--- src/rtl/clock_time_keeper.sv ---
// BCD HH:MM:SS time-of-day keeper fed by a tick strobe, with a validated valid/ready time set.
// Define CLOCK_ALARM_EN to add the alarm comparator and its ports.
module clock_time_keeper #(
    parameter int unsigned TICKS_PER_SEC = 1000,
    parameter int unsigned SUB_W         = 10
) (
    input  logic             i_clk,
    input  logic             i_rstn,
    input  logic             i_enable,
    input  logic             i_tick,
    input  logic             i_set_valid,
    input  logic [23:0]      i_set_time,
`ifdef CLOCK_ALARM_EN
    input  logic [23:0]      i_alarm_time,
    input  logic             i_alarm_arm,
    output logic             o_alarm,
`endif
    output logic             o_set_ready,
    output logic             o_set_err,
    output logic [23:0]      o_time,
    output logic [SUB_W-1:0] o_sub,
    output logic             o_sec_pulse
);

    typedef enum logic {StIdle, StApply} state_e;

    state_e           r_state;
    logic [23:0]      r_cap;
    logic             r_set_ready;
    logic             r_set_err;
    logic [23:0]      r_time;
    logic [SUB_W-1:0] r_sub;
    logic             r_sec_pulse;

    logic             w_sub_wrap;
    logic             w_count;
    logic             w_sec_inc;
    logic             w_load;
    logic [23:0]      w_time_next;

    function automatic logic bcd_valid(input logic [23:0] t);
        logic [3:0] h1, h0, m1, m0, s1, s0;
        {h1, h0, m1, m0, s1, s0} = t;
        return (h1 <= 4'd2) && (h0 <= 4'd9) && !((h1 == 4'd2) && (h0 > 4'd3)) &&
               (m1 <= 4'd5) && (m0 <= 4'd9) && (s1 <= 4'd5) && (s0 <= 4'd9);
    endfunction

    // Full seconds carry chain; hour rolls 23 -> 00.
    function automatic logic [23:0] bcd_next(input logic [23:0] t);
        logic [3:0] h1, h0, m1, m0, s1, s0;
        {h1, h0, m1, m0, s1, s0} = t;
        if (s0 != 4'd9) begin
            s0 = s0 + 4'd1;
        end else begin
            s0 = 4'd0;
            if (s1 != 4'd5) begin
                s1 = s1 + 4'd1;
            end else begin
                s1 = 4'd0;
                if (m0 != 4'd9) begin
                    m0 = m0 + 4'd1;
                end else begin
                    m0 = 4'd0;
                    if (m1 != 4'd5) begin
                        m1 = m1 + 4'd1;
                    end else begin
                        m1 = 4'd0;
                        if ((h1 == 4'd2) && (h0 == 4'd3)) begin
                            h1 = 4'd0;
                            h0 = 4'd0;
                        end else if (h0 == 4'd9) begin
                            h0 = 4'd0;
                            h1 = h1 + 4'd1;
                        end else begin
                            h0 = h0 + 4'd1;
                        end
                    end
                end
            end
        end
        return {h1, h0, m1, m0, s1, s0};
    endfunction

    // A set request in IDLE wins over a tick in the same cycle.
    assign w_count     = (r_state == StIdle) && !i_set_valid && i_tick && i_enable;
    assign w_sub_wrap  = (r_sub == SUB_W'(TICKS_PER_SEC - 1));
    assign w_sec_inc   = w_count && w_sub_wrap;
    assign w_load      = (r_state == StApply) && !r_set_err;
    assign w_time_next = bcd_next(r_time);

    always_ff @(posedge i_clk or negedge i_rstn) begin
        if (!i_rstn) begin
            r_state     <= StIdle;
            r_cap       <= '0;
            r_set_ready <= 1'b1;
            r_set_err   <= 1'b0;
            r_time      <= '0;
            r_sub       <= '0;
            r_sec_pulse <= 1'b0;
        end else begin
            r_sec_pulse <= 1'b0;
            r_set_err   <= 1'b0;
            unique case (r_state)
                StIdle: begin
                    if (i_set_valid) begin
                        r_cap       <= i_set_time;
                        r_set_err   <= !bcd_valid(i_set_time);
                        r_set_ready <= 1'b0;
                        r_state     <= StApply;
                    end else if (w_count) begin
                        if (w_sub_wrap) begin
                            r_sub       <= '0;
                            r_time      <= w_time_next;
                            r_sec_pulse <= 1'b1;
                        end else begin
                            r_sub <= r_sub + SUB_W'(1);
                        end
                    end
                end
                StApply: begin
                    if (w_load) begin
                        r_time <= r_cap;
                        r_sub  <= '0;
                    end
                    r_set_ready <= 1'b1;
                    r_state     <= StIdle;
                end
                default: begin
                    r_set_ready <= 1'b1;
                    r_state     <= StIdle;
                end
            endcase
        end
    end

    assign o_set_ready = r_set_ready;
    assign o_set_err   = r_set_err;
    assign o_time      = r_time;
    assign o_sub       = r_sub;
    assign o_sec_pulse = r_sec_pulse;

`ifdef CLOCK_ALARM_EN
    logic r_time_chg;
    logic r_alarm;

    // Only a fresh change of o_time may trigger; equality present at arming does not.
    always_ff @(posedge i_clk or negedge i_rstn) begin
        if (!i_rstn) begin
            r_time_chg <= 1'b0;
            r_alarm    <= 1'b0;
        end else begin
            r_time_chg <= w_sec_inc || w_load;
            if (!i_alarm_arm) begin
                r_alarm <= 1'b0;
            end else if (r_time_chg && (r_time == i_alarm_time)) begin
                r_alarm <= 1'b1;
            end
        end
    end

    assign o_alarm = r_alarm;
`endif

endmodule
--- config.mk ---
export PLATFORM = asap7
export DESIGN_NAME = clock_time_keeper
export DESIGN_NICKNAME = d
export VERILOG_FILES = /design/src/rtl/clock_time_keeper.sv
export SDC_FILE = /design/constraint.sdc
export NUM_CORES = 1
export LEC_CHECK = 0
export BUFFER_PORTS_ARGS = -buffer_cell BUFx2_ASAP7_75t_R
export CORE_UTILIZATION = 40
export CORNER = BC
export DETAILED_ROUTE_END_ITERATION = 16
export HOLD_SLACK_MARGIN = 2.0
export PLACE_DENSITY_LB_ADDON = 0.05
export SYNTH_ARGS = -nofsm -noshare
export SYNTH_HDL_FRONTEND = slang
export SYNTH_SLANG_ARGS = --single-unit
export TNS_END_PERCENT = 30
--- constraint.sdc ---
# times in ps, capacitances in fF
create_clock -name i_clk -period 200 [get_ports i_clk]
set_input_delay 30 -clock i_clk [delete_from_list [all_inputs] [get_ports i_clk]]
set_output_delay 30 -clock i_clk [all_outputs]
set_load 0.5 [all_outputs]
## Word level (Yosys, flattened, before mapping)

Cells that the tools add are included.

- Register bits after elaboration: 62
- Bits in latches: 0
- RAM bits: 0
- ROM bits: 0
- Input bits: 29
- Memories kept: 0

- Add/sub/neg operators: 7
- Multiply operators: 0
- Divide/modulo/power cells: 0
- Order comparisons: 7
- Equal/unequal tests: 19
- Shift operators: 0
- Multiplexer cells: 42
- Bitwise gates (word level): 1
- Reductions and logical operators: 24

Operators by type and width:

| kind | number |
|---|---|
| $mux W24 | 4 |
| $mux W4 | 22 |
| $pmux W24 S2 | 1 |
| $mux W10 | 4 |
| $add A4 B1 Y4 const B | 6 |
| $pmux W10 S2 | 1 |
| $ne A2 B2 Y1 const B | 8 |
| $eq A4 B2 Y1 const B | 3 |
| $le A4 B4 Y1 const B | 3 |
| $logic_and A1 B1 Y1 | 12 |
| $add A10 B1 Y10 const B | 1 |
| $eq A10 B10 Y1 const B | 1 |
| $reduce_and A9 Y1 | 1 |
| $le A4 B3 Y1 const B | 2 |
| $mux W1 | 8 |
| $ne A4 B3 Y1 const B | 2 |
| $ne A4 B4 Y1 const B | 2 |
| $reduce_and A8 Y1 | 1 |
| $reduce_and A7 Y1 | 1 |
| $reduce_and A6 Y1 | 1 |
| $reduce_and A5 Y1 | 1 |
| $eq A4 B4 Y1 const B | 1 |
| $gt A4 B2 Y1 const B | 1 |
| $le A4 B2 Y1 const B | 1 |
| other kinds (8) | 12 |

## Depth between registers and ports, before layout

Gate-level depths: netlist of run 1.

- Word-level depth: 11
- Gate-level depth with buffers: 8
- Mapped depth without buffers: 6

## Least setup slack after synthesis of run 1

No wires, ideal clock.

- Path type: reg2reg
- Start point: register r_sub[7], in the netlist o_sub[7]
- End point: register r_time[16], in the netlist o_time[16]
- Setup time: 5.9 ps
- Data arrival time: 217.2 ps
- Required time: 194.1 ps
- Path slack: -23.1 ps
- Cell stages (with the launch flop): 7
- Path buffers: 0
- Period minus slack after synthesis: 223.1 ps
- Cell sequence: DFFASRHQNx1 OR4x1 OR3x1 AO221x2 OR3x2 OR3x1 OA211x2

- Cells in the longest elaborated chain, start to end: 3

RTL lines:

| item | RTL line | text |
|---|---|---|
| from (decl) | 32 | `logic [SUB_W-1:0] r_sub;` |
| from (signal assigned) | 116 | `r_sub <= r_sub + SUB_W'(1);` |
| $eq A10 B10 Y1 | 86 | `assign w_sub_wrap = (r_sub == SUB_W'(TICKS_PER_SEC - 1));` |
| $ne A2 B2 Y1 (no line) | -- |  |
| $reduce_and A8 Y1 (no line) | -- |  |
| to (signal assigned) | 113 | `r_time <= w_time_next;` |
| to (signal assigned) | 122 | `r_time <= r_cap;` |
| to (decl) | 31 | `logic [23:0] r_time;` |

No other way between the ends.
A chain may end at the register's enable or synchronous reset.

## Worst setup path in the final report of run 1

- Start point: register r_sub[8], in the netlist o_sub[8]
- End point: register r_time[22], in the netlist o_time[22]

- Cells in the longest elaborated chain, start to end: 3

RTL lines:

| item | RTL line |
|---|---|
| $eq A10 B10 Y1 | 86 |
| $ne A2 B2 Y1 (no line) | -- |
| $reduce_and A9 Y1 (no line) | -- |

No other way between the ends.

==> results of run 1 <==
## power groups by stage
stage / logic [µW] / registers (µW) / clock network, µW
2_1_floorplan: 338 / 563 / 0
3_3_place_gp: 636 / 540 / 0
3_5_place_dp: 635 / 542 / 0
4_1_cts: 655 / 532 / 377
5_1_grt: 688 / 537 / 389
6_report: 654 / 532 / 371
## sequential cells by signal, summed over array words and instances, names as in the netlist
signal and flops:
r_cap 24, o_set_ready 1, o_sec_pulse 1, o_time 24
o_set_err 1, o_sub 10, r_state 1
## cell type report
class                           instances  share of cell area, %
Multi-Input combinational cell        234                  33.42
Sequential cell                        62                  33.16
Timing Repair Buffer                  178                  20.77
Tie cell                               62                  3.826
Tap cell                               82                  3.373
Inverter                               49                  3.044
Clock buffer                           14                  2.406
## layer usage
metal / track usage (%) / vias up
M7: 0 / -
M4: 2.373 / 43
M3: 16.02 / 237
M2: 19.07 / 2318
M1: - / 1646
M5: 3.351 / 0
M6: 0 / 0
## repair_timing
action	CTS	global route
hold endpoints to repair	48	0
setup buffers	6	0
gates resized for setup	7	1
hold buffers	25	0
setup endpoints to repair	28	26
pin swaps	8	0
## tightest hold or removal path: stages
cell	delay, ps
BUFx2	12
INVx1	7
AO21x1	14
## kinds of logic (layout without fill, tap and decap cells)
| logic type | count (synthesis) | after routing | synth area share [%] |
|---|---|---|---|
| buf+inv | 65 | 241 | 6.663 |
| other cells | 1 | 62 | 0.08691 |
| compound gates | 115 | 115 | 24.42 |
| simple gates | 114 | 114 | 20.54 |
| xor+xnor | 5 | 5 | 1.593 |
| flops | 62 | 62 | 46.70 |
## worst min path at each step
stage,slack [ps],endpoint,startpoint
2_1_floorplan,4,o_set_ready,i_rstn
3_3_place_gp,45,r_cap[4],i_set_time[4]
3_5_place_dp,45,r_cap[4],i_set_time[4]
4_1_cts,3,o_set_ready,i_set_valid
5_1_grt,3,o_set_ready,i_set_valid
6_report,5,o_set_ready,i_set_valid
## synthesized netlist by cell type
cell	count
XNOR2x2	4
AO221x2	1
OR2x2	3
DFFASRHQNx1	62
OR4x1	14
OA21x2	16
AOI21x1	7
OAI22x1	3
BUFx3	2
OA31x2	1
TIEHIx1	1
BUFx2	14
AND3x1	10
INVx2	1
OR3x2	1
INVx1	48
OA22x2	1
AO21x1	52
OAI21x1	11
NAND3x1	1
OA211x2	10
AO22x1	7
AO32x1	3
AOI221x1	1
AND4x1	1
OR3x1	22
NOR2x1	31
OR5x1	1
NAND2x1	18
AND2x2	11
AOI211x1	1
AND5x1	1
XOR2x2	1
AO211x2	1
## cell usage in the layout (no fill, tap or decap), types with 9 or more instances in the layout
cell,instances
BUFx2,92
BUFx3,80
DFFASRHQNx1,62
TIEHIx1,62
AO21x1,52
INVx1,48
NOR2x1,30
OR3x1,22
OA21x2,16
NAND2x1,16
OR4x1,14
OAI21x1,11
AND2x2,10
AND3x1,10
OA211x2,10
BUFx4,9
## per-stage QoR
step	setup slack, ps	power (µW)	cell area, µm²
global route	-15.56	1614	70.89
floorplan	-22.28	900.5	53.00
global placement	-17.39	1176	66.66
CTS	-9.938	1564	70.83
detailed placement	-18.26	1176	66.66
finish	-10.21	1556	70.89
==> results.sh, run 1 <==
export IMPL_setup_ws_ps=-10.21
export IMPL_synthTopCellsByArea="DFFASRHQNx1, AO21x1, NOR2x1, INVx1, OR3x1"
export IMPL_syn_avg_cell_area_um2=0.1390
export IMPL_synth_cells=362
export IMPL_post_route_period_util_pct=105.1
export IMPL_cts_buffers=9
export IMPL_drive_above_1_share_pct=41.40
export IMPL_powerDensity_nw_per_um2=21950
export IMPL_maxCapViolations=0
export IMPL_slowest_stage="DFFASRHQNx1"
export IMPL_clkSlewWorstSetupHoldPaths_ps=15
export IMPL_drc=0
export IMPL_yosysTopAreaCell="DFFASRHQNx1"
export IMPL_groute_usage_overall_pct=8.269
export IMPL_setup_worst_path_start_class="flip-flop"
export IMPL_p_switching_uw=517.3
export IMPL_rr_endpoint="o_time[22]"
export IMPL_period_needed_ps=210.2
export IMPL_crit_family="simple AND/OR/NAND/NOR gates"
export IMPL_leakage_uw=0.03936
export IMPL_hp_class="primary input to flip-flop"
export IMPL_postRouteAntennaNets=0
export IMPL_p_sw_share_pct=33.24
export IMPL_wl_m3_um=553
export IMPL_cts_htree_levels=3
export IMPL_dieArea_um2=174.7
export IMPL_whs_path_depth=3
export IMPL_fp_dieH_um=13.22
export IMPL_whs_ps=4.892
export IMPL_detailedPlacementHpwl_um=870.5
export IMPL_die_x_um=13.22
export IMPL_drt_pass1_iter_count=2
export IMPL_insertion_delay_ps=46
export IMPL_cts_max_path_buffers=2
export IMPL_synth_cell_types=34
export IMPL_crit_chain="OR4x1 > OR3x1 > AO221x2 > OR4x1 > BUFx6f > OR3x1 > AND2x2"
export IMPL_worstSetupEndpointType="flip-flop"
export IMPL_crit_path_max_fanout=7
export IMPL_critPathArrivalTime_ps=253
export IMPL_p_int_uw=1039
export IMPL_clkPwrFrac_pct=23.8
export IMPL_area_growth_synth_to_final_pct=40.85
export IMPL_yosys_warnings=1
export IMPL_wl_m4_um=87
export IMPL_viasPerCell=6.232
export IMPL_cpPeakStageDelay_ps=44
export IMPL_seq_power_share_pct=34.2
export IMPL_pwr_share_comb_pct=42.0
export IMPL_m2_length_um=464
export IMPL_maxSlewViolCount=0
export IMPL_gp_congestion=0.5278
export IMPL_clock_skew_final_ps=2.841
export IMPL_maxSlewHeadroom_pct=69.19
export IMPL_fin_util_pct=57.29
export IMPL_n_antenna_cell=0
export IMPL_drt_iter0_markers=50
export IMPL_grt_pass1_vias=4013
export IMPL_setup_viol=20
export IMPL_coreArea_um2=123.7
export IMPL_grt_overflow=0
export IMPL_totalWireLength_um=1147
export IMPL_fill_cells=683
export IMPL_rr_worst_depth=7
export IMPL_hold_violations=0
export IMPL_synth_seq_cells=62
export IMPL_fp_row_count=41
export IMPL_cp_num_buf_inv=1
export IMPL_cp_depth=7
export IMPL_synth_top_area_share_pct=46.70
export IMPL_cts_sinks=62
export IMPL_fmax_mhz=4757
export IMPL_cts_tree="done"
export IMPL_seq_area_um2=23.50
export IMPL_grt_setup_unrepaired="true"
export IMPL_crit_type="flip-flop to flip-flop"
export IMPL_status="finished with violations"
export IMPL_violations="setup timing"
export IMPL_initial_core_util_pct=40.67
export IMPL_synth_area_um2=50.33
export IMPL_synth_seq_area_share_pct=46.70
export IMPL_worst_pin_slew_ps=98.59
export IMPL_required_ps=242
export IMPL_vias=4244
export IMPL_routedWlPerCell_um=1.684
export IMPL_port_buffers=65
export IMPL_cp_startpoint="o_sub[8]"
export IMPL_r2r_start="o_sub[8]"
export IMPL_crit_end="o_time[22]"
export IMPL_final_nets=625
export IMPL_ios=66
export IMPL_tns_ps=-89.24
export IMPL_peakVddDrop_mv=12.69
export IMPL_grt_max_degree=28
export IMPL_multi_input_area_um2=23.69
export IMPL_r2r_slack_ps=-10
export IMPL_final_cells=681
export IMPL_clockRootBuffer="BUFx4"
export IMPL_dp_cells=637
export IMPL_grt_pass1_wl_um=1877
export IMPL_topRoutingLayerUsed="M5"
Note: power is estimated with default switching activity, not from simulation.
==> run 2: changes to the inputs <==
PLACE_DENSITY_LB_ADDON = 0.12   (was 0.05)
==> results.sh, run 2 (same netlist as run 1, synthesis figures left out) <==
export IMPL_n_antenna_cell=0
export IMPL_seq_area_um2=23.50
export IMPL_worst_pin_slew_ps=78.53
export IMPL_leakage_uw=0.03836
export IMPL_setup_worst_path_start_class="flip-flop"
export IMPL_setup_viol=17
export IMPL_r2r_start="o_sub[5]"
export IMPL_required_ps=242
export IMPL_gp_congestion=0.5314
export IMPL_grt_pass1_wl_um=1891
export IMPL_hp_start="i_set_valid"
export IMPL_routedWlPerCell_um=1.696
export IMPL_maxSlewHeadroom_pct=75.46
export IMPL_p_sw_share_pct=33.48
export IMPL_groute_usage_overall_pct=8.397
export IMPL_cts_buffers=9
export IMPL_fill_cells=693
export IMPL_port_buffers=65
export IMPL_status="finished with violations"
export IMPL_worstSetupEndpointType="flip-flop"
export IMPL_maxCapViolations=0
export IMPL_fp_row_count=41
export IMPL_hp_class="primary input to flip-flop"
export IMPL_violations="setup timing"
export IMPL_p_switching_uw=515.0
export IMPL_p_int_uw=1023
export IMPL_drive_above_1_share_pct=41.01
export IMPL_viasPerCell=6.247
export IMPL_insertion_delay_ps=46
export IMPL_area_growth_synth_to_final_pct=39.48
export IMPL_postRouteAntennaNets=0
export IMPL_clock_skew_final_ps=3.161
export IMPL_hold_violations=0
export IMPL_powerDensity_nw_per_um2=21910
export IMPL_crit_path_max_fanout=8
export IMPL_critPathArrivalTime_ps=251
export IMPL_whs_endpoint="o_set_ready"
export IMPL_whs_path_depth=3
export IMPL_mostFrequentLayoutCell="BUFx2"
export IMPL_fp_dieH_um=13.22
export IMPL_grt_setup_unrepaired="true"
export IMPL_setup_ws_ps=-8.638
export IMPL_rr_endpoint="o_time[22]"
export IMPL_die_x_um=13.22
export IMPL_vias=4229
export IMPL_power_uw=1538
export IMPL_fin_util_pct=56.73
export IMPL_placed_cell_area_um2=66.13
export IMPL_post_route_period_util_pct=104.3
export IMPL_multi_input_area_um2=23.53
export IMPL_clkSlewWorstSetupHoldPaths_ps=15
export IMPL_cts_sinks=62
export IMPL_coreArea_um2=123.7
export IMPL_whs_ps=4.451
export IMPL_crit_type="flip-flop to flip-flop"
export IMPL_ios=66
export IMPL_totalWireLength_um=1148
export IMPL_cts_htree_levels=3
export IMPL_place_ws_ps=-25.10
export IMPL_grt_max_degree=30
export IMPL_drt_pass1_iter_count=2
export IMPL_period_needed_ps=208.6
export IMPL_peakVddDrop_mv=10.84
export IMPL_grt_overflow=0
export IMPL_clkPwrFrac_pct=23.9
export IMPL_fmax_mhz=4793
export IMPL_initial_core_util_pct=40.67
export IMPL_drt_iter0_markers=108
export IMPL_cts_tree="done"
export IMPL_detailedPlacementHpwl_um=874.7
export IMPL_finalInstanceArea_um2=70.20
export IMPL_layout_common_cells="BUFx2, BUFx3, DFFASRHQNx1, TIEHIx1, AO21x1"
export IMPL_seq_power_share_pct=34.5
export IMPL_final_nets=620
export IMPL_clockRootBuffer="BUFx4"
export IMPL_dieArea_um2=174.7
export IMPL_drc=0
export IMPL_r2r_slack_ps=-9
export IMPL_maxSlewViolCount=0
export IMPL_grt_pass1_vias=3937
export IMPL_rr_worst_depth=6
export IMPL_pwr_share_comb_pct=41.6
export IMPL_cts_max_path_buffers=2
==> run 2: changes by cell type in the layout (fill, tap and decap cells not counted), sizes merged <==
| cell | change |
|---|---|
| BUF | -4 |
==> run 2: cell type report <==
class / count / share of cell area (%)
Sequential cell: 62 / 33.48
Inverter: 49 / 3.094
Tap cell: 82 / 3.406
Timing Repair Buffer: 173 / 20.19
Tie cell: 62 / 3.863
Clock buffer: 15 / 2.451
Multi-Input combinational cell: 234 / 33.52
==> run 2: how the worst max path moves through the flow <==
| stage | start | to | slack, ps | cells after the start |
|---|---|---|---|---|
| 3_5_place_dp | o_sub[6] | o_time[4] | -25 | 8 |
| 3_3_place_gp | o_sub[6] | o_time[4] | -23 | 8 |
| 4_1_cts | o_sub[5] | o_time[20] | -7 | 6 |
| 5_1_grt | o_sub[5] | o_time[10] | -13 | 7 |
| 2_1_floorplan | o_sub[6] | o_time[16] | -22 | 6 |
| 6_report | o_sub[5] | o_time[22] | -9 | 6 |
==> run 2: metal layers <==
layer  global-route usage [%]  vias to the layer above  wire length [µm]
M1                          -                     1637                 -
M2                      19.53                     2315               461
M3                      16.16                      236               548
M4                      2.554                       41                97
M5                      3.257                        0                39
M6                          0                        0                 0
M7                          0                        -                 0
==> run 2: what timing repair did <==
item,4_1_cts,5_1_grt
setup buffers,3,1
hold endpoints to repair,42,0
gates resized for setup,7,0
pin swaps,8,1
cloned,0,0
endpoints found under the setup margin,24,25
hold buffers,25,0
==> run 2: power groups by stage <==
| stage | sequential, µW | clock (µW) | combinational, µW |
|---|---|---|---|
| floorplan | 563 | 0 | 338 |
| global placement | 540 | 0 | 623 |
| detailed placement | 541 | 0 | 624 |
| CTS | 532 | 373 | 641 |
| global route | 537 | 389 | 673 |
| finish | 531 | 367 | 640 |
==> run 2: metrics by stage <==
step / TNS (ps) / cells
final: -88.04 / 677
after global routing: -210.7 / 677
after CTS: -66.23 / 676
after detailed placement: -412.6 / 633
after global placement: -360.3 / 633
after floorplan: -139.1 / 423
==> run 2: worst max-delay path: stages, from the launching register on <==
cell,delay (ps)
DFFASRHQNx1,43
OR4x1,29
OR3x1,23
AO221x2,29
OR4x2,40
OR3x1,23
AND2x2,15
==> run 3: changes to the inputs <==
PLACE_DENSITY_LB_ADDON = not set   (was 0.12)
clock period = 260 ps   (was 200 ps; I/O delays follow)
==> results.sh, run 3 (same netlist as run 1, synthesis figures left out) <==
export IMPL_status="completed"
export IMPL_initial_core_util_pct=40.67
export IMPL_worstSetupEndpointType="flip-flop"
export IMPL_leakage_uw=0.02910
export IMPL_ios=66
export IMPL_p_int_uw=702.2
export IMPL_crit_family="compound AO/OA/AOI/OAI gates"
export IMPL_layout_common_cells="BUFx2, DFFASRHQNx1, TIEHIx1"
export IMPL_hold_violations=0
export IMPL_clock_skew_final_ps=2.767
export IMPL_seq_area_um2=23.50
export IMPL_port_buffers=65
export IMPL_routedWlPerCell_um=1.770
export IMPL_required_ps=291
export IMPL_clockRootBuffer="BUFx4"
export IMPL_r2r_slack_ps=14
export IMPL_cpPeakStageDelay_ps=46
export IMPL_pwr_share_comb_pct=32.7
export IMPL_cts_max_path_buffers=2
export IMPL_cts_repair_resized=0
export IMPL_insertion_delay_ps=45
export IMPL_cp_num_buf_inv=2
export IMPL_crit_type="flip-flop to flip-flop"
export IMPL_multi_input_area_um2=23.43
export IMPL_grt_pass1_vias=3457
export IMPL_fp_dieH_um=13.22
export IMPL_mostFrequentLayoutCell="BUFx2"
export IMPL_grt_pass1_wl_um=1662
export IMPL_cts_htree_levels=3
export IMPL_drc=0
export IMPL_drive_above_1_share_pct=28.37
export IMPL_cp_depth=7
export IMPL_place_ws_ps=14.21
export IMPL_setup_viol=0
export IMPL_worst_pin_slew_ps=78.83
export IMPL_n_antenna_cell=0
export IMPL_vias=3735
export IMPL_grt_overflow=0
export IMPL_dp_cells=564
export IMPL_maxCapViolations=0
export IMPL_period_needed_ps=246.4
export IMPL_tns_ps=0
export IMPL_post_route_period_util_pct=94.75
export IMPL_drt_pass1_iter_count=3
export IMPL_setup_worst_path_start_class="flip-flop"
export IMPL_coreArea_um2=123.7
export IMPL_placed_cell_area_um2=59.98
export IMPL_wl_m4_um=80
export IMPL_grt_max_degree=48
export IMPL_detailedPlacementHpwl_um=764.4
export IMPL_maxSlewViolCount=0
export IMPL_totalWireLength_um=1025
export IMPL_whs_ps=4.479
export IMPL_slowest_stage="DFFASRHQNx1"
export IMPL_finalInstanceArea_um2=61.76
export IMPL_area_growth_synth_to_final_pct=22.71
export IMPL_wl_m3_um=477
export IMPL_viasPerCell=6.451
export IMPL_drt_iter0_markers=131
export IMPL_fp_row_count=41
export IMPL_die_x_um=13.22
export IMPL_m2_length_um=432
export IMPL_maxSlewHeadroom_pct=75.37
export IMPL_final_cells=579
export IMPL_peakVddDrop_mv=6.137
export IMPL_postCtsSetupBuffers=0
export IMPL_powerDensity_nw_per_um2=17300
export IMPL_dieArea_um2=174.7
export IMPL_fill_cells=699
export IMPL_p_switching_uw=366.4
export IMPL_cts_tree="done"
export IMPL_crit_chain="INVx1 > BUFx3 > NAND2x1 > AOI221x1 > AND2x2 > OA211x2 > AOI21x1"
export IMPL_p_sw_share_pct=34.28
export IMPL_gp_congestion=0.5170
export IMPL_final_nets=523
export IMPL_clkPwrFrac_pct=26.4
export IMPL_clkSlewWorstSetupHoldPaths_ps=15
export IMPL_groute_usage_overall_pct=7.303
export IMPL_fmax_mhz=4059
export IMPL_critPathArrivalTime_ps=277
export IMPL_crit_path_max_fanout=20
export IMPL_grt_setup_unrepaired="false"
export IMPL_cts_buffers=9
export IMPL_postRouteAntennaNets=0
export IMPL_cts_sinks=62
export IMPL_setup_ws_ps=13.64
export IMPL_seq_power_share_pct=40.9
export IMPL_rr_worst_depth=7
export IMPL_hp_class="primary input to async pin"
## run 3: changes by cell type in the layout (fill, tap and decap cells not counted), moves of 2 or more
cell / previous run / this run
AO22x1: 5 / 7
AO22x2: 2 / 0
BUFx2: 93 / 68
BUFx3: 77 / 7
BUFx6f: 6 / 3
## run 3: path summary, 6_finish.rpt
| kind | startpoint | end |
|---|---|---|
| setup / recovery | r_state | o_time[4] |
| hold / removal | i_rstn | o_sub[0] |
| setup reg to reg | r_state | o_time[4] |
| hold reg to reg | o_time[3] | o_time[3] |
| max in group asynchronous | i_rstn | r_cap[3] |
| min in group i_clk | i_set_time[8] | r_cap[8] |
## run 3: routing by layer
metal / track usage [%] / vias up / share of wire, %
M2: 17.68 / 2065 / 42
M1: - / 1442 / -
M5: 2.976 / 0 / 3.4
M4: 2.282 / 39 / 7.8
M3: 13.32 / 189 / 47
M6: 0 / 0 / 0
M7: 0 / - / 0
## run 3: layout make-up
cell class	count	area share, %
Inverter	49	3.494
Sequential cell	62	38.05
Tie cell	62	4.391
Clock buffer	14	2.762
Tap cell	82	3.872
Timing Repair Buffer	76	9.490
Multi-Input combinational cell	234	37.94
## run 3: stage by stage
step	utilization [%]	total power, µW
4_1_cts	49.85	1076
6_report	49.91	1069
2_1_floorplan	-	692.7
3_5_place_dp	48.47	795.1
3_3_place_gp	48.47	793.3
5_1_grt	49.91	1110
## run 3: power by group through the flow
| stage | Combinational, µW | Clock, µW | Sequential, µW |
|---|---|---|---|
| floorplan | 260 | 0 | 433 |
| global placement | 349 | 0 | 444 |
| detailed placement | 351 | 0 | 444 |
| CTS | 352 | 287 | 437 |
| global route | 370 | 297 | 443 |
| finish | 349 | 282 | 437 |
## run 3: timing repair
action / in CTS / in global routing
endpoints found under the hold margin: 0 / 1
setup endpoints to repair: 0 / 1
hold buffers: 0 / 1
## run 3: worst register-to-register path: stages, from the launching register on
cell         delay, ps
DFFASRHQNx1         46
INVx1               11
BUFx3               27
NAND2x1             33
AOI221x1            39
AND2x2              36
OA211x2             31
AOI21x1              9
